This design was run with modified .lib files in place of the original ASAP7 PDK's. Gate delays, capacitances and power were changed (see the excerpt below), so these are not the results of the original ASAP7. The PDK's .lef, .gds and wire RC files are unchanged.

File: src/rtl/mips_mem_pkg.sv
// Shared types and default widths for the MIPS_32 single-port memory arbiter.
package mips_mem_pkg;

  typedef enum logic [1:0] {IDLE = 2'd0, ACCESS = 2'd1, WAIT = 2'd2} state_t;

  typedef enum logic [1:0] {NONE = 2'd0, FETCH = 2'd1, DATA = 2'd2} owner_t;

  localparam int DEF_ADDR_W = 10;
  localparam int DEF_DATA_W = 32;

endpackage

File: src/rtl/mips_mem_arbiter.sv
// Single-port RAM arbiter between IF (fetch) and MEM (load/store) stages.
// One access in flight; data beats fetch unless fetch has lost MAX_WAIT times in a row.
module mips_mem_arbiter
  import mips_mem_pkg::*;
#(
  parameter int ADDR_W   = DEF_ADDR_W,
  parameter int DATA_W   = DEF_DATA_W,
  parameter int RAM_LAT  = 1,
  parameter int MAX_WAIT = 4
) (
  input  logic              clk,
  input  logic              reset,
  input  logic              if_req,
  input  logic [ADDR_W-1:0] if_addr,
  output logic              if_gnt,
  output logic              if_rvalid,
  output logic [DATA_W-1:0] if_rdata,
  input  logic              if_flush,
  input  logic              dm_req,
  input  logic              dm_we,
  input  logic [ADDR_W-1:0] dm_addr,
  input  logic [DATA_W-1:0] dm_wdata,
  output logic              dm_gnt,
  output logic              dm_rvalid,
  output logic [DATA_W-1:0] dm_rdata,
  input  logic              halt,
  output logic              mem_en,
  output logic              mem_we,
  output logic [ADDR_W-1:0] mem_addr,
  output logic [DATA_W-1:0] mem_wdata,
  input  logic [DATA_W-1:0] mem_rdata,
  output logic              busy
);

  localparam logic [2:0] LAT_INIT   = 3'(RAM_LAT - 1);
  localparam logic [3:0] MAX_WAIT_C = 4'(MAX_WAIT);

  state_t            state_r, state_s;
  owner_t            owner_r, owner_s;
  logic [3:0]        wait_cnt_r, wait_cnt_s;
  logic [2:0]        lat_cnt_r, lat_cnt_s;
  logic              flushed_r, flushed_s;
  logic              if_gnt_s, dm_gnt_s, if_rvalid_s, dm_rvalid_s;
  logic              mem_en_s, mem_we_s;
  logic [ADDR_W-1:0] mem_addr_s;
  logic [DATA_W-1:0] mem_wdata_s, if_rdata_s, dm_rdata_s;

  // Next-state, arbitration and next-output logic.
  always_comb begin
    state_s     = state_r;
    owner_s     = owner_r;
    wait_cnt_s  = wait_cnt_r;
    lat_cnt_s   = lat_cnt_r;
    flushed_s   = flushed_r;
    if_gnt_s    = 1'b0;
    dm_gnt_s    = 1'b0;
    if_rvalid_s = 1'b0;
    dm_rvalid_s = 1'b0;
    mem_en_s    = 1'b0;
    mem_we_s    = 1'b0;
    mem_addr_s  = mem_addr;
    mem_wdata_s = mem_wdata;
    if_rdata_s  = if_rdata;
    dm_rdata_s  = dm_rdata;

    case (state_r)
      IDLE: begin
        if (halt) begin
          state_s = IDLE;
        end else if ((if_req && (wait_cnt_r == MAX_WAIT_C)) || (if_req && !dm_req)) begin
          state_s    = ACCESS;
          owner_s    = FETCH;
          if_gnt_s   = 1'b1;
          mem_en_s   = 1'b1;
          mem_addr_s = if_addr;
          wait_cnt_s = 4'd0;
          flushed_s  = 1'b0;
        end else if (dm_req) begin
          state_s     = ACCESS;
          owner_s     = DATA;
          dm_gnt_s    = 1'b1;
          mem_en_s    = 1'b1;
          mem_we_s    = dm_we;
          mem_addr_s  = dm_addr;
          mem_wdata_s = dm_wdata;
          flushed_s   = 1'b0;
          // A fetch that lost this arbitration moves closer to its forced win.
          if (if_req && (wait_cnt_r < MAX_WAIT_C)) begin
            wait_cnt_s = wait_cnt_r + 4'd1;
          end else begin
            wait_cnt_s = wait_cnt_r;
          end
        end else begin
          state_s = IDLE;
        end
      end

      ACCESS: begin
        flushed_s = flushed_r | ((owner_r == FETCH) & if_flush);
        if ((owner_r == DATA) && mem_we) begin
          state_s = IDLE;
          owner_s = NONE;
        end else begin
          state_s   = WAIT;
          lat_cnt_s = LAT_INIT;
        end
      end

      WAIT: begin
        flushed_s = flushed_r | ((owner_r == FETCH) & if_flush);
        if (lat_cnt_r == 3'd0) begin
          state_s = IDLE;
          owner_s = NONE;
          if (owner_r == FETCH) begin
            if (!(flushed_r || if_flush)) begin
              if_rvalid_s = 1'b1;
              if_rdata_s  = mem_rdata;
            end else begin
              if_rvalid_s = 1'b0;
            end
          end else if (owner_r == DATA) begin
            dm_rvalid_s = 1'b1;
            dm_rdata_s  = mem_rdata;
          end else begin
            dm_rvalid_s = 1'b0;
          end
        end else begin
          lat_cnt_s = lat_cnt_r - 3'd1;
        end
      end

      default: begin
        state_s = IDLE;
        owner_s = NONE;
      end
    endcase
  end

  // State, counters and registered outputs with synchronous reset.
  always_ff @(posedge clk) begin
    if (reset) begin
      state_r    <= IDLE;
      owner_r    <= NONE;
      wait_cnt_r <= 4'd0;
      lat_cnt_r  <= 3'd0;
      flushed_r  <= 1'b0;
      if_gnt     <= 1'b0;
      dm_gnt     <= 1'b0;
      if_rvalid  <= 1'b0;
      dm_rvalid  <= 1'b0;
      mem_en     <= 1'b0;
      mem_we     <= 1'b0;
      mem_addr   <= {ADDR_W{1'b0}};
      mem_wdata  <= {DATA_W{1'b0}};
      if_rdata   <= {DATA_W{1'b0}};
      dm_rdata   <= {DATA_W{1'b0}};
      busy       <= 1'b0;
    end else begin
      state_r    <= state_s;
      owner_r    <= owner_s;
      wait_cnt_r <= wait_cnt_s;
      lat_cnt_r  <= lat_cnt_s;
      flushed_r  <= flushed_s;
      if_gnt     <= if_gnt_s;
      dm_gnt     <= dm_gnt_s;
      if_rvalid  <= if_rvalid_s;
      dm_rvalid  <= dm_rvalid_s;
      mem_en     <= mem_en_s;
      mem_we     <= mem_we_s;
      mem_addr   <= mem_addr_s;
      mem_wdata  <= mem_wdata_s;
      if_rdata   <= if_rdata_s;
      dm_rdata   <= dm_rdata_s;
      busy       <= (state_s != IDLE);
    end
  end

endmodule
File: config.mk
export PLATFORM = asap7
export DESIGN_NAME = mips_mem_arbiter
export DESIGN_NICKNAME = d
export VERILOG_FILES = /design/src/rtl/mips_mem_pkg.sv /design/src/rtl/mips_mem_arbiter.sv
export SDC_FILE = /design/constraint.sdc
export NUM_CORES = 1
export LEC_CHECK = 0
export BC_NLDM_LIB_FILES = /design/modified/asap7sc7p5t_AO_RVT_FF_nldm_211120.lib /design/modified/asap7sc7p5t_INVBUF_RVT_FF_nldm_220122.lib /design/modified/asap7sc7p5t_OA_RVT_FF_nldm_211120.lib /design/modified/asap7sc7p5t_SIMPLE_RVT_FF_nldm_211120.lib /design/modified/asap7sc7p5t_SEQ_RVT_FF_nldm_220123.lib
export BUFFER_PORTS_ARGS = -buffer_cell BUFx2_ASAP7_75t_R
export CORE_UTILIZATION = 31
export CORNER = BC
export DETAILED_ROUTE_END_ITERATION = 10
export PLACE_DENSITY_LB_ADDON = 0.05
export SLEW_MARGIN = 20
export SYNTH_ARGS = -nofsm -noshare
export SYNTH_HDL_FRONTEND = slang
export SYNTH_SLANG_ARGS = --single-unit
File: constraint.sdc
# times in ps, capacitances in fF
create_clock -name clk -period 870 [get_ports clk]
set_clock_uncertainty 20 [all_clocks]
set_input_delay 87 -clock clk [delete_from_list [all_inputs] [get_ports clk]]
set_output_delay 87 -clock clk [all_outputs]
set_load 5 [all_outputs]
File: asap7_excerpts/config.mk
# Excerpt of asap7/config.mk
# A value set with ?= is a default, which the design's own settings replace.
export DONT_USE_CELLS          = *x1p*_ASAP7* *xp*_ASAP7*
export DONT_USE_CELLS          += SDF* ICG*
export MIN_ROUTING_LAYER       ?= M2
export MIN_CLK_ROUTING_LAYER   ?= M4
export MAX_ROUTING_LAYER       ?= M7
File: asap7_excerpts/tech.lef
# Excerpt of asap7/lef/asap7_tech_1x_201209.lef
LAYER M1
  TYPE ROUTING ;
  DIRECTION VERTICAL ;
  PITCH 0.036 ;
  WIDTH 0.018 ;
END M1
LAYER M2
  TYPE ROUTING ;
  DIRECTION HORIZONTAL ;
  WIDTH 0.018 ;
  PITCH 0.045 0.036 ;
END M2
LAYER M3
  TYPE ROUTING ;
  DIRECTION VERTICAL ;
  PITCH 0.036 ;
  WIDTH 0.018 ;
END M3
LAYER M4
  TYPE ROUTING ;
  DIRECTION HORIZONTAL ;
  PITCH 0.048 ;
  WIDTH 0.024 ;
END M4
LAYER M5
  TYPE ROUTING ;
  DIRECTION VERTICAL ;
  PITCH 0.048 ;
  WIDTH 0.024 ;
END M5
LAYER M6
  TYPE ROUTING ;
  DIRECTION HORIZONTAL ;
  PITCH 0.064 ;
  WIDTH 0.032 ;
END M6
LAYER M7
  TYPE ROUTING ;
  DIRECTION VERTICAL ;
  PITCH 0.064 ;
  WIDTH 0.032 ;
  TYPE ROUTING ;
  DIRECTION VERTICAL ;
END M7
# Excerpt of asap7/lef/asap7sc7p5t_28_R_1x_220121a.lef
SITE asap7sc7p5t
  CLASS CORE ;
  SIZE 0.054 BY 0.270 ;
END asap7sc7p5t
File: asap7_excerpts/setRC.tcl
# Excerpt of asap7/setRC.tcl
# kohm/um and fF/um, for estimates until the routed wires are extracted.
set_layer_rc -layer M2 -resistance 4.62311E-02 -capacitance 1.84542E-01
set_layer_rc -layer M3 -resistance 3.63251E-02 -capacitance 1.53955E-01
set_layer_rc -layer M4 -resistance 2.03083E-02 -capacitance 1.89434E-01
set_layer_rc -layer M5 -resistance 1.93005E-02 -capacitance 1.71593E-01
set_layer_rc -layer M6 -resistance 1.18619E-02 -capacitance 1.76146E-01
set_layer_rc -layer M7 -resistance 1.25311E-02 -capacitance 1.47030E-01
set_wire_rc -signal -resistance 3.23151E-02 -capacitance 1.73323E-01
set_wire_rc -clock -resistance 5.13971E-02 -capacitance 1.44549E-01
File: asap7_excerpts/modified/cells.lib
/* Modified .lib (not the original ASAP7 values) */
/* An excerpt, not the whole library; the values are the modified ones that the flow read. Cells:
   for some kinds of gate, the type with the most instances after synthesis (run 1). It also covers
   part of the worst setup path after synthesis (run 1). Some of that path's arcs have their delay
   table, with only the index points near the path's slews and loads. Of an arc's conditions, only
   those that set its delay on the path are kept. Further tables are examples, with their first few
   index points only. All files have the units and conditions of the first. Other cells, attributes
   and tables are omitted. */
/* /design/modified/asap7sc7p5t_AO_RVT_FF_nldm_211120.lib (modified) */
library (asap7sc7p5t_AO_RVT_FF_nldm_211120) {
  delay_model : table_lookup;
  capacitive_load_unit (1,ff);
  leakage_power_unit : "1pW";
  time_unit : "1ps";
  voltage_unit : "1V";
  nom_voltage : 0.77;
  lu_table_template (delay_template_7x7_x1) {
    variable_1 : input_net_transition;
    variable_2 : total_output_net_capacitance;
  }
  cell (AO21x1_ASAP7_75t_R) {
    area : 0.08748;
    leakage_power () {
      value : 134.505;
    }
    pin (Y) {
      direction : output;
      function : "(A1 * A2) + (B)";
      timing () {
        related_pin : "A1";
        timing_sense : positive_unate;
        timing_type : combinational;
        cell_rise (delay_template_7x7_x1) {
          index_1 ("5, 10");
          index_2 ("0.72, 1.44, 2.88");
          values ( \
            "10.5827, 12.535, 16.0319", \
            "11.3363, 13.2917, 16.7839" \
          );
        }
      }
    }
    pin (A1) {
      direction : input;
      capacitance : 0.694409;
    }
    pin (A2) {
      direction : input;
      capacitance : 0.710274;
    }
    pin (B) {
      direction : input;
      capacitance : 0.710599;
    }
  }
}
/* /design/modified/asap7sc7p5t_INVBUF_RVT_FF_nldm_220122.lib (modified) */
library (asap7sc7p5t_INVBUF_RVT_FF_nldm_211120) {
  lu_table_template (delay_template_7x7_x1) {
    variable_1 : input_net_transition;
    variable_2 : total_output_net_capacitance;
  }
  cell (BUFx2_ASAP7_75t_R) {
    area : 0.0729;
    leakage_power () {
      value : 191.353;
    }
    pin (Y) {
      direction : output;
      function : "A";
    }
    pin (A) {
      direction : input;
      capacitance : 0.542419;
    }
  }
  cell (BUFx3_ASAP7_75t_R) {
    area : 0.08748;
    pin (Y) {
      direction : output;
      function : "A";
      timing () {
        related_pin : "A";
        timing_sense : positive_unate;
        timing_type : combinational;
        cell_rise (delay_template_7x7_x1) {
          index_1 ("5, 10, 20");
          index_2 ("2.88, 5.76");
          values ( \
            "20.1715, 24.5761", \
            "22.462, 26.8499", \
            "26.5924, 30.9995" \
          );
        }
      }
    }
    pin (A) {
      direction : input;
      capacitance : 0.651902;
    }
  }
  cell (BUFx6f_ASAP7_75t_R) {
    area : 0.1458;
    pin (Y) {
      direction : output;
      function : "A";
      timing () {
        related_pin : "A";
        timing_sense : positive_unate;
        timing_type : combinational;
        cell_fall (delay_template_7x7_x1) {
          index_1 ("10, 20, 40");
          index_2 ("5.76, 11.52, 23.04");
          values ( \
            "22.7758, 26.9724, 34.3476", \
            "27.4887, 31.6084, 38.9795", \
            "34.3368, 38.6475, 46.1776" \
          );
        }
      }
    }
    pin (A) {
      direction : input;
      capacitance : 1.25317;
    }
  }
  cell (INVx1_ASAP7_75t_R) {
    area : 0.04374;
    leakage_power () {
      value : 51.5336;
    }
    pin (Y) {
      direction : output;
      function : "!A";
      timing () {
        related_pin : "A";
        timing_sense : negative_unate;
        timing_type : combinational;
        cell_rise (delay_template_7x7_x1) {
          index_1 ("5, 10");
          index_2 ("0.72, 1.44, 2.88");
          values ( \
            "5.25102, 7.24765, 11.1574", \
            "6.74533, 8.94786, 12.84" \
          );
        }
      }
    }
    pin (A) {
      direction : input;
      capacitance : 0.711065;
    }
  }
}
/* /design/modified/asap7sc7p5t_OA_RVT_FF_nldm_211120.lib (modified) */
library (asap7sc7p5t_OA_RVT_FF_nldm_211120) {
  lu_table_template (delay_template_7x7_x1) {
    variable_1 : input_net_transition;
    variable_2 : total_output_net_capacitance;
  }
  power_lut_template (power_template_7x7_x1) {
    variable_1 : input_transition_time;
    variable_2 : total_output_net_capacitance;
  }
  cell (OA211x2_ASAP7_75t_R) {
    area : 0.11664;
    leakage_power () {
      value : 128.548;
    }
    pin (Y) {
      direction : output;
      function : "(A1 * B * C) + (A2 * B * C)";
      timing () {
        related_pin : "B";
        timing_sense : positive_unate;
        timing_type : combinational;
        when : "(A1 * !A2 * C)";
        cell_rise (delay_template_7x7_x1) {
          index_1 ("5, 10, 20");
          index_2 ("1.44, 2.88, 5.76");
          values ( \
            "16.3879, 18.7444, 22.6613", \
            "17.2239, 19.5796, 23.4982", \
            "18.9746, 21.3307, 25.2461" \
          );
        }
      }
      internal_power () {
        related_pin : "C";
        when : "(!A1 * A2 * B)";
        rise_power (power_template_7x7_x1) {
          index_1 ("5, 10");
          index_2 ("1.44, 2.88");
          values ( \
            "0.227359, 0.233302", \
            "0.22525, 0.230993" \
          );
        }
      }
    }
    pin (A1) {
      direction : input;
      capacitance : 0.514108;
    }
    pin (A2) {
      direction : input;
      capacitance : 0.541898;
    }
    pin (B) {
      direction : input;
      capacitance : 0.415166;
    }
    pin (C) {
      direction : input;
      capacitance : 0.424898;
    }
  }
}
/* /design/modified/asap7sc7p5t_SIMPLE_RVT_FF_nldm_211120.lib (modified) */
library (asap7sc7p5t_SIMPLE_RVT_FF_nldm_250407) {
  lu_table_template (delay_template_7x7) {
    variable_1 : input_net_transition;
    variable_2 : total_output_net_capacitance;
  }
  power_lut_template (power_template_7x7) {
    variable_1 : input_transition_time;
    variable_2 : total_output_net_capacitance;
  }
  cell (AND3x1_ASAP7_75t_R) {
    area : 0.08748;
    cell_leakage_power : 71.5754;
    leakage_power () {
      value : 71.5754;
    }
    pin (Y) {
      direction : output;
      function : "(A * B * C)";
      timing () {
        related_pin : "A";
        timing_sense : positive_unate;
        timing_type : combinational;
        cell_rise (delay_template_7x7) {
          index_1 ("5, 10");
          index_2 ("0.72, 1.44, 2.88");
          values ( \
            "20.3637, 23.6733, 29.3247", \
            "21.9871, 25.2783, 30.9209" \
          );
        }
      }
    }
    pin (A) {
      direction : input;
      capacitance : 0.640256;
    }
    pin (B) {
      direction : input;
      capacitance : 0.600198;
    }
    pin (C) {
      direction : input;
      capacitance : 0.632509;
    }
  }
  cell (NAND2x1_ASAP7_75t_R) {
    area : 0.08748;
    cell_leakage_power : 108.804;
    leakage_power () {
      value : 108.804;
    }
    pin (Y) {
      direction : output;
      function : "(!A) + (!B)";
      timing () {
        related_pin : "B";
        timing_sense : negative_unate;
        timing_type : combinational;
        cell_rise (delay_template_7x7) {
          index_1 ("20, 40");
          index_2 ("0.72, 1.44, 2.88");
          values ( \
            "8.63973, 11.0424, 14.8477", \
            "11.4635, 14.6114, 19.6071" \
          );
        }
      }
      internal_power () {
        related_pin : "B";
        rise_power (power_template_7x7) {
          index_1 ("5, 10, 20");
          index_2 ("0.72, 1.44, 2.88");
          values ( \
            "0.279711, 0.305815, 0.329699", \
            "0.255113, 0.277761, 0.304103", \
            "0.246417, 0.259966, 0.278142" \
          );
        }
      }
    }
    pin (A) {
      direction : input;
      capacitance : 1.21925;
    }
    pin (B) {
      direction : input;
      capacitance : 1.22102;
    }
  }
  cell (NOR2x1_ASAP7_75t_R) {
    area : 0.08748;
    cell_leakage_power : 94.9569;
    leakage_power () {
      value : 94.9569;
    }
    pin (Y) {
      direction : output;
      function : "(!A * !B)";
      timing () {
        related_pin : "A";
        timing_sense : negative_unate;
        timing_type : combinational;
        cell_rise (delay_template_7x7) {
          index_1 ("5, 10, 20");
          index_2 ("0.72, 1.44");
          values ( \
            "8.78647, 11.2328", \
            "10.3647, 12.8891", \
            "12.398, 15.4077" \
          );
        }
      }
    }
    pin (A) {
      direction : input;
      capacitance : 1.14391;
    }
    pin (B) {
      direction : input;
      capacitance : 1.1594;
    }
  }
  cell (OR3x1_ASAP7_75t_R) {
    area : 0.08748;
    cell_leakage_power : 123.043;
    leakage_power () {
      value : 123.043;
    }
    pin (Y) {
      direction : output;
      function : "(A) + (B) + (C)";
      timing () {
        related_pin : "C";
        timing_sense : positive_unate;
        timing_type : combinational;
        cell_fall (delay_template_7x7) {
          index_1 ("10, 20");
          index_2 ("0.72, 1.44");
          values ( \
            "24.5527, 27.6063", \
            "26.5789, 29.6185" \
          );
        }
      }
    }
    pin (A) {
      direction : input;
      capacitance : 0.758286;
    }
    pin (B) {
      direction : input;
      capacitance : 0.711297;
    }
    pin (C) {
      direction : input;
      capacitance : 0.749671;
    }
  }
  cell (OR5x1_ASAP7_75t_R) {
    area : 0.11664;
    pin (Y) {
      direction : output;
      function : "(A) + (B) + (C) + (D) + (E)";
      timing () {
        related_pin : "E";
        timing_sense : positive_unate;
        timing_type : combinational;
        cell_fall (delay_template_7x7) {
          index_1 ("5, 10, 20");
          index_2 ("0.72, 1.44, 2.88");
          values ( \
            "37.4949, 41.2732, 47.4036", \
            "38.4892, 42.2582, 48.4016", \
            "40.22, 43.9919, 50.1267" \
          );
        }
      }
    }
    pin (A) {
      direction : input;
      capacitance : 0.658114;
    }
    pin (B) {
      direction : input;
      capacitance : 0.606074;
    }
    pin (C) {
      direction : input;
      capacitance : 0.60375;
    }
    pin (D) {
      direction : input;
      capacitance : 0.604221;
    }
    pin (E) {
      direction : input;
      capacitance : 0.651513;
    }
  }
  cell (XNOR2x2_ASAP7_75t_R) {
    area : 0.16038;
    cell_leakage_power : 302.555;
    leakage_power () {
      value : 302.555;
    }
    pin (Y) {
      direction : output;
      function : "(A * B) + (!A * !B)";
      timing () {
        related_pin : "A";
        timing_sense : non_unate;
        timing_type : combinational;
        cell_rise (delay_template_7x7) {
          index_1 ("5, 10");
          index_2 ("1.44, 2.88");
          values ( \
            "20.7353, 23.0027", \
            "21.8907, 24.1635" \
          );
        }
      }
    }
    pin (A) {
      direction : input;
      capacitance : 1.2554;
    }
    pin (B) {
      direction : input;
      capacitance : 1.17663;
    }
  }
}
/* /design/modified/asap7sc7p5t_SEQ_RVT_FF_nldm_220123.lib (modified) */
library (asap7sc7p5t_SEQ_RVT_FF_nldm_220123) {
  lu_table_template (delay_template_7x7) {
    variable_1 : input_net_transition;
    variable_2 : total_output_net_capacitance;
  }
  power_lut_template (passive_power_template_7x1) {
    variable_1 : input_transition_time;
  }
  cell (DFFHQNx1_ASAP7_75t_R) {
    area : 0.2916;
    leakage_power () {
      value : 220.019;
    }
    pin (QN) {
      direction : output;
      function : "IQN";
      timing () {
        related_pin : "CLK";
        timing_sense : non_unate;
        timing_type : rising_edge;
        cell_rise (delay_template_7x7) {
          index_1 ("5, 10");
          index_2 ("0.72, 1.44");
          values ( \
            "48.2695, 53.0333", \
            "50.5188, 55.2256" \
          );
        }
      }
    }
    pin (CLK) {
      direction : input;
      capacitance : 0.448929;
      internal_power () {
        when : "(!D * !QN)";
        fall_power (passive_power_template_7x1) {
          index_1 ("5, 10, 20");
          values ( \
            "0.598549, 0.593718, 0.589418" \
          );
        }
      }
    }
    pin (D) {
      direction : input;
      capacitance : 0.534361;
    }
    ff (IQN,IQNN) {
      clocked_on : "CLK";
      next_state : "!D";
    }
  }
}
Results with the modified .lib:
### Use of the excerpt's cells after synthesis (run 1)

Instances and area:

| cell | count | area (µm²) |
|---|---|---|
| INVx1 | 126 | 5.511 |
| DFFHQNx1 | 125 | 36.450 |
| OA211x2 | 101 | 11.781 |
| NAND2x1 | 100 | 8.748 |
| BUFx2 | 30 | 2.187 |
| OR3x1 | 24 | 2.100 |
| AND3x1 | 14 | 1.225 |
| BUFx3 | 8 | 0.700 |
| AO21x1 | 7 | 0.612 |
| NOR2x1 | 7 | 0.612 |
| BUFx6f | 3 | 0.437 |
| OR5x1 | 2 | 0.233 |
| XNOR2x2 | 1 | 0.160 |
| other types (12) | 37 | 4.068 |
| all cells | 585 | 74.825 |

### Cell delays on the worst setup path before layout (run 1)

No wires, ideal clock.

| start of the path | value |
|---|---|
| kind | reg-to-reg |
| launch clock arrival | 0.0 ps |

Arc by arc:

| cell | arc | edges | input transition (ps) | load capacitance (fF) | arc delay (ps) |
|---|---|---|---|---|---|
| DFFHQNx1 | CLK to QN | rise to rise | 0.0 | 0.65 | 45.6 |
| BUFx3 | A to Y | rise to rise | 17.4 | 5.37 | 29.3 |
| NAND3x1 | B to Y | rise to fall | 21.4 | 1.37 | 8.9 |
| OR3x1 | C to Y | fall to fall | 14.7 | 1.40 | 28.4 |
| OR5x1 | E to Y | fall to fall | 14.9 | 1.79 | 44.6 |
| BUFx6f | A to Y | fall to fall | 20.4 | 10.56 | 31.1 |
| BUFx6f | A to Y | fall to fall | 19.3 | 12.21 | 31.7 |
| NAND2x1 | B to Y | fall to rise | 21.3 | 0.42 | 7.8 |
| OA211x2 | B to Y | rise to rise | 11.0 | 0.53 | 15.9 |

| end of the path | value |
|---|---|
| arrival | 243.3 ps |
| data required time | 828.5 ps |
| setup slack | 585.2 ps |

Results with the modified .lib:
==> flow_summary.ini, run 1 <==
[run_status]
status = finished clean

[clock_network]
tritoncts_num_sinks = 125
cts.root.buffer_cell = BUFx4_ASAP7_75t_R
cts.path.max_buffers = 2
cts_htree_levels = 4
cts.hold.buffers_added = 66
clk_latency_ps = 94
cts_made_buffers = 17
clkSlewWorstSetupHoldPaths_ps = 18
post-cts-setup-buffers = 0
cts-resized-gates = 0
cts_tree = built

[synth]
post_synth.cell_area_avg_sq_um = 0.128
syn-num-nets = 676
syn-cell-area_sq_um = 74.8
yosysWarningCount = 1
synth.lib_cells_used.distinct = 25
cell_count_after_synthesis = 585
synth_seq_cells = 125
synth_sequential_area_ratio = 0.487

[routing]
route.vias.total = 5844
drtIter0Drc = 109
routedWlPerCell_um = 1.77
drt_pass1_iterations = 3
drc = 0
drt.antenna.violating_nets = 0
avgViaCountPerCell = 5.99
drt-total-wl_mm = 1.72

[floorplanning]
design.die.area_sq_um = 308
floorplan.initialDensity = 0.314
fp.coreArea_sq_um = 239
rows = 57
boundaryPins = 204
die-height_um = 17.5
die-width_um = 17.5

[power]
cellInternalPower_uw = 356
seqPwrFrac = 0.395
power_density_nw_per_um2 = 4710
power_switching_uw = 125
power.share.switching = 0.260
irDropWorstVdd_mv = 1.16
leakagePower_uw = 0.111
p_clk_frac = 0.465
power.share.combinational = 0.139
design_power_total_uw = 481

[global_route]
grt_start_max_net_pins = 117
first_global_vias = 5743
grtUsageTotal = 0.0678
grt_overflow_total = 0
global_route_wire_length_before_repair_mm = 2.71

[setup_path]
crit_path_end_kind = flip-flop
data_required_time_at_the_worst_endpoint_ps = 931
worstPathArrival_ps = 443
cp-start-kind = flip-flop
cp_max_fo = 49
reg2reg_path_depth = 6
timing_worst_setup_path_type = flip-flop to flip-flop

[finish]
mostFrequentLayoutCells = BUFx2_ASAP7_75t_R (279), INVx1_ASAP7_75t_R (125), DFFHQNx1_ASAP7_75t_R (125)
fin_nets = 940
area.sequential_sq_um = 36.5
drive_above_1_share = 0.517
antennaDiodeCount = 0
synthToLayoutAreaGrowth_pct = 36.7
final_core_util = 0.429
layout.cells.non_filler = 975
layout_commonest_cell = BUFx2_ASAP7_75t_R
multi_input_area_sq_um = 29.6
n_fill_cell = 1241

[sta]
max_slew_margin = 0.418
timing.final.hold_violations = 0
timing.final.crit_share = 0.439
max_slew.worst_pin.slew_ps = 186
slew_viol_final = 0
fmaxAchievable_mhz = 2620
setup_viols_final = 0
final.min_clock_period_ps = 382
totalNegativeSetupSlack_ps = 0
rsz0062_at_grt = no

[job]
cap_violations = 0

[place]
post-place-cells = 864
io_buffers = 203
hpwlAfterDp_mm = 1.19
routabilityCongestion = 0.527

[hold_path]
worstHoldPathCells = 3
hold_wc_path_type = input port to flip-flop
-- worst max-delay path, cell delays in order, from the launching register on --
cell	delay [ps]
DFFHQNx1_ASAP7_75t_R	79
NAND3x1_ASAP7_75t_R	13
OR3x1_ASAP7_75t_R	30
OR5x2_ASAP7_75t_R	77
BUFx3_ASAP7_75t_R	85
NAND2x1_ASAP7_75t_R	21
OA211x2_ASAP7_75t_R	18
-- power groups by stage --
stage | combinational (uW) | clock, uW | sequential [uW]
floorplan | 40.2 | 0 | 196
global placement | 59.5 | 0 | 197
detailed placement | 59.5 | 0 | 197
CTS | 65.8 | 228 | 190
global route | 70.0 | 236 | 190
finish | 67.0 | 224 | 190
-- state kept, by name, summed over array words and instances, names as in the netlist, 2 cells and up --
register	count
dm_rdata	32
if_rdata	32
lat_cnt_r	3
mem_addr	10
mem_wdata	32
owner_r	2
state_r	2
wait_cnt_r	4
-- cells by family after synthesis --
family | after synthesis | synth area share
buffers and inverters | 167 | 0.118
xor gates and xnor gates | 1 | 0.00214
DFF | 125 | 0.487
AOI/OAI and AO/OA | 129 | 0.198
and+or+nand+nor | 163 | 0.195
-- synth_stat cells, drive strengths merged --
cell type,n,area [sq um]
NOR2,7,0.612
OA211,101,11.8
OR5,2,0.233
BUF,41,3.32
OA21,13,1.33
INV,126,5.51
OR2,2,0.175
AND2,7,0.612
AND3,14,1.22
AO221,1,0.146
XNOR2,1,0.160
AND4,1,0.102
OA31,1,0.219
NOR3,2,0.321
AOI21,2,0.233
NAND3,1,0.160
NAND2,100,8.75
AO21,7,0.612
DFFHQN,125,36.5
OR4,3,0.306
AO32,1,0.117
OAI21,3,0.350
OR3,24,2.10
-- metal layers --
layer	global-route usage	up-vias	routed length, um
M1	-	2416	-
M2	0.148	2982	699
M3	0.126	338	764
M4	0.0366	108	172
M5	0.0247	0	87
M6	0	0	0
M7	0	-	0
-- final timing paths --
path	startpoint	to	slack, ps
max	lat_cnt_r[0]	if_rdata[16]	488
min	if_addr[5]	mem_addr[5]	6
max reg2reg	lat_cnt_r[0]	if_rdata[16]	488
min reg2reg	lat_cnt_r[2]	lat_cnt_r[2]	35
-- per-stage QoR --
| step | hold WS [ps] | worst slack (ps) | instance area (sq um) |
|---|---|---|---|
| floorplan | 32.2 | 585 | 74.8 |
| global placement | 33.3 | 496 | 89.9 |
| detailed placement | 35.5 | 493 | 89.9 |
| CTS | 1.58 | 495 | 99.8 |
| global route | 0.0824 | 478 | 102 |
| finish | 5.73 | 488 | 102 |
-- final cells by class --
type / count / area share
Sequential cell: 125 / 0.356
Multi-Input combinational cell: 293 / 0.289
Timing Repair Buffer: 286 / 0.218
Inverter: 126 / 0.0540
Clock buffer: 23 / 0.0440
Tap cell: 114 / 0.0325
Clock inverter: 8 / 0.00570
(Power assumes the default switching activity.)
==> run 2, diff against run 1 <==
clock period = 311 ps   (was 870 ps; I/O delays follow)
Results with the modified .lib:
==> flow_summary.ini, run 2 (synthesis gave the netlist of run 1 again) <==
[run_status]
status = finished clean

[place]
hpwlAfterDp_mm = 1.27
routabilityCongestion = 0.535
detailedPlace.worstSlack_ps = 18.9
io_buffers = 203

[global_route]
grtUsageTotal = 0.0729
grt_overflow_total = 0
global_route_wire_length_before_repair_mm = 2.94
first_global_vias = 6459
grt_start_max_net_pins = 80

[routing]
routedWlPerCell_um = 1.57
drtIter0Drc = 84
drt_pass1_iterations = 3
route.vias.total = 7179
drc = 0
avgViaCountPerCell = 5.63
drt.antenna.violating_nets = 0
drt-total-wl_mm = 2.00

[sta]
slew_viol_final = 0
rsz0062_at_grt = yes
timing.final.hold_violations = 0
totalNegativeSetupSlack_ps = 0
final.min_clock_period_ps = 308
fin_ws_ps = 3.22
fmaxAchievable_mhz = 3250
max_slew_margin = 0.631
max_slew.worst_pin.slew_ps = 118
setup_viols_final = 0
timing.final.crit_share = 0.990
fin_hold_ws_ps = 3.71

[floorplanning]
boundaryPins = 204
design.die.area_sq_um = 308
rows = 57
die-height_um = 17.5
floorplan.initialDensity = 0.314
fp.coreArea_sq_um = 239
die-width_um = 17.5

[setup_path]
critical-path-max-stage-delay_ps = 66
critical_path.n_buffers_inverters = 3
critical_path.top_delay_family = simple AND/OR/NAND/NOR gates
crit_path_end_kind = flip-flop
cp-start-kind = flip-flop
worstPathArrival_ps = 371
critical_path.slowest_cell = OR5x2_ASAP7_75t_R
critical_path.cell_chain = INVx1 > OR3x1 > OR5x2 > BUFx6f > NAND2x1 > OA211x2 > BUFx2
cp_max_fo = 26
timing_worst_setup_path_type = flip-flop to flip-flop
data_required_time_at_the_worst_endpoint_ps = 374

[job]
cap_violations = 0

[finish]
largest_registers = dm_rdata x32, if_rdata x32, mem_wdata x32
final_core_util = 0.516
layout_commonest_cell = BUFx2_ASAP7_75t_R
antennaDiodeCount = 0
drive_above_1_share = 0.642
synthToLayoutAreaGrowth_pct = 64.6
fin_nets = 1240
mostFrequentLayoutCells = BUFx2_ASAP7_75t_R (574), INVx1_ASAP7_75t_R (125), DFFHQNx1_ASAP7_75t_R (125)

[hold_path]
hold_wc_path_type = input port to flip-flop

[clock_network]
cts-resized-gates = 0
cts.root.buffer_cell = BUFx4_ASAP7_75t_R
cts_made_buffers = 17
clkSlewWorstSetupHoldPaths_ps = 18
cts_tree = built
tritoncts_num_sinks = 125
clk_latency_ps = 97
cts_htree_levels = 4
cts.path.max_buffers = 2
post-cts-setup-buffers = 0

[power]
seqPwrFrac = 0.378
power.share.switching = 0.275
power.share.combinational = 0.181
power_density_nw_per_um2 = 11400
p_clk_frac = 0.441
leakagePower_uw = 0.141
irDropWorstVdd_mv = 4.25
cellInternalPower_uw = 1020
power_switching_uw = 386
[run 2: final cells by class]
type / count / area, sq um
clock buffers: 20 / 4.08
clock inverters: 11 / 0.889
fillers: 1269 / 115
inverters: 126 / 5.53
multi-input cells: 293 / 29.6
flip-flops and latches: 125 / 36.5
well taps: 114 / 3.32
repair buffers: 586 / 43.3
[run 2: worst reg2reg max path: cells and delay by family (launching register included)]
kind	cells	stage delay, ps
compound gates	1	16
buf+inv	3	83
flops	1	64
simple gates	3	112
[run 2: per-stage QoR]
stage	std cells	instance area [sq um]	power, uW
2_1_floorplan	585	74.8	661
3_3_place_gp	874	91.2	715
3_5_place_dp	874	91.2	715
4_1_cts	1088	110	1370
5_1_grt	1275	123	1450
6_report	1275	123	1410
[run 2: power by group through the flow]
stage          Clock (uW)  Sequential [uW]  Combinational, uW
2_1_floorplan           0              548                112
3_3_place_gp            0              550                165
3_5_place_dp            0              550                165
4_1_cts               628              532                209
5_1_grt               649              532                265
6_report              620              532                254
[run 2: what timing repair did]
action / 4_1_cts / 5_1_grt
endpoints found under the hold margin: 123 / 93
hold buffers: 183 / 187
setup endpoints to repair: 0 / 6
[run 2: metal layers]
metal,wire (um),up-vias,track usage
M5,86,0,0.0238
M2,769,3685,0.152
M6,0,0,0
M3,974,366,0.145
M1,-,3016,-
M4,170,112,0.0359
M7,0,-,0
[run 2: path summary, 6_finish.rpt]
kind,start,end,slack [ps],cells past startpoint
setup / recovery,state_r[0],if_rdata[20],3,7
hold / removal,dm_addr[9],mem_addr[9],4,6
setup reg to reg,state_r[0],if_rdata[20],3,7
hold reg to reg,lat_cnt_r[2],lat_cnt_r[2],35,1
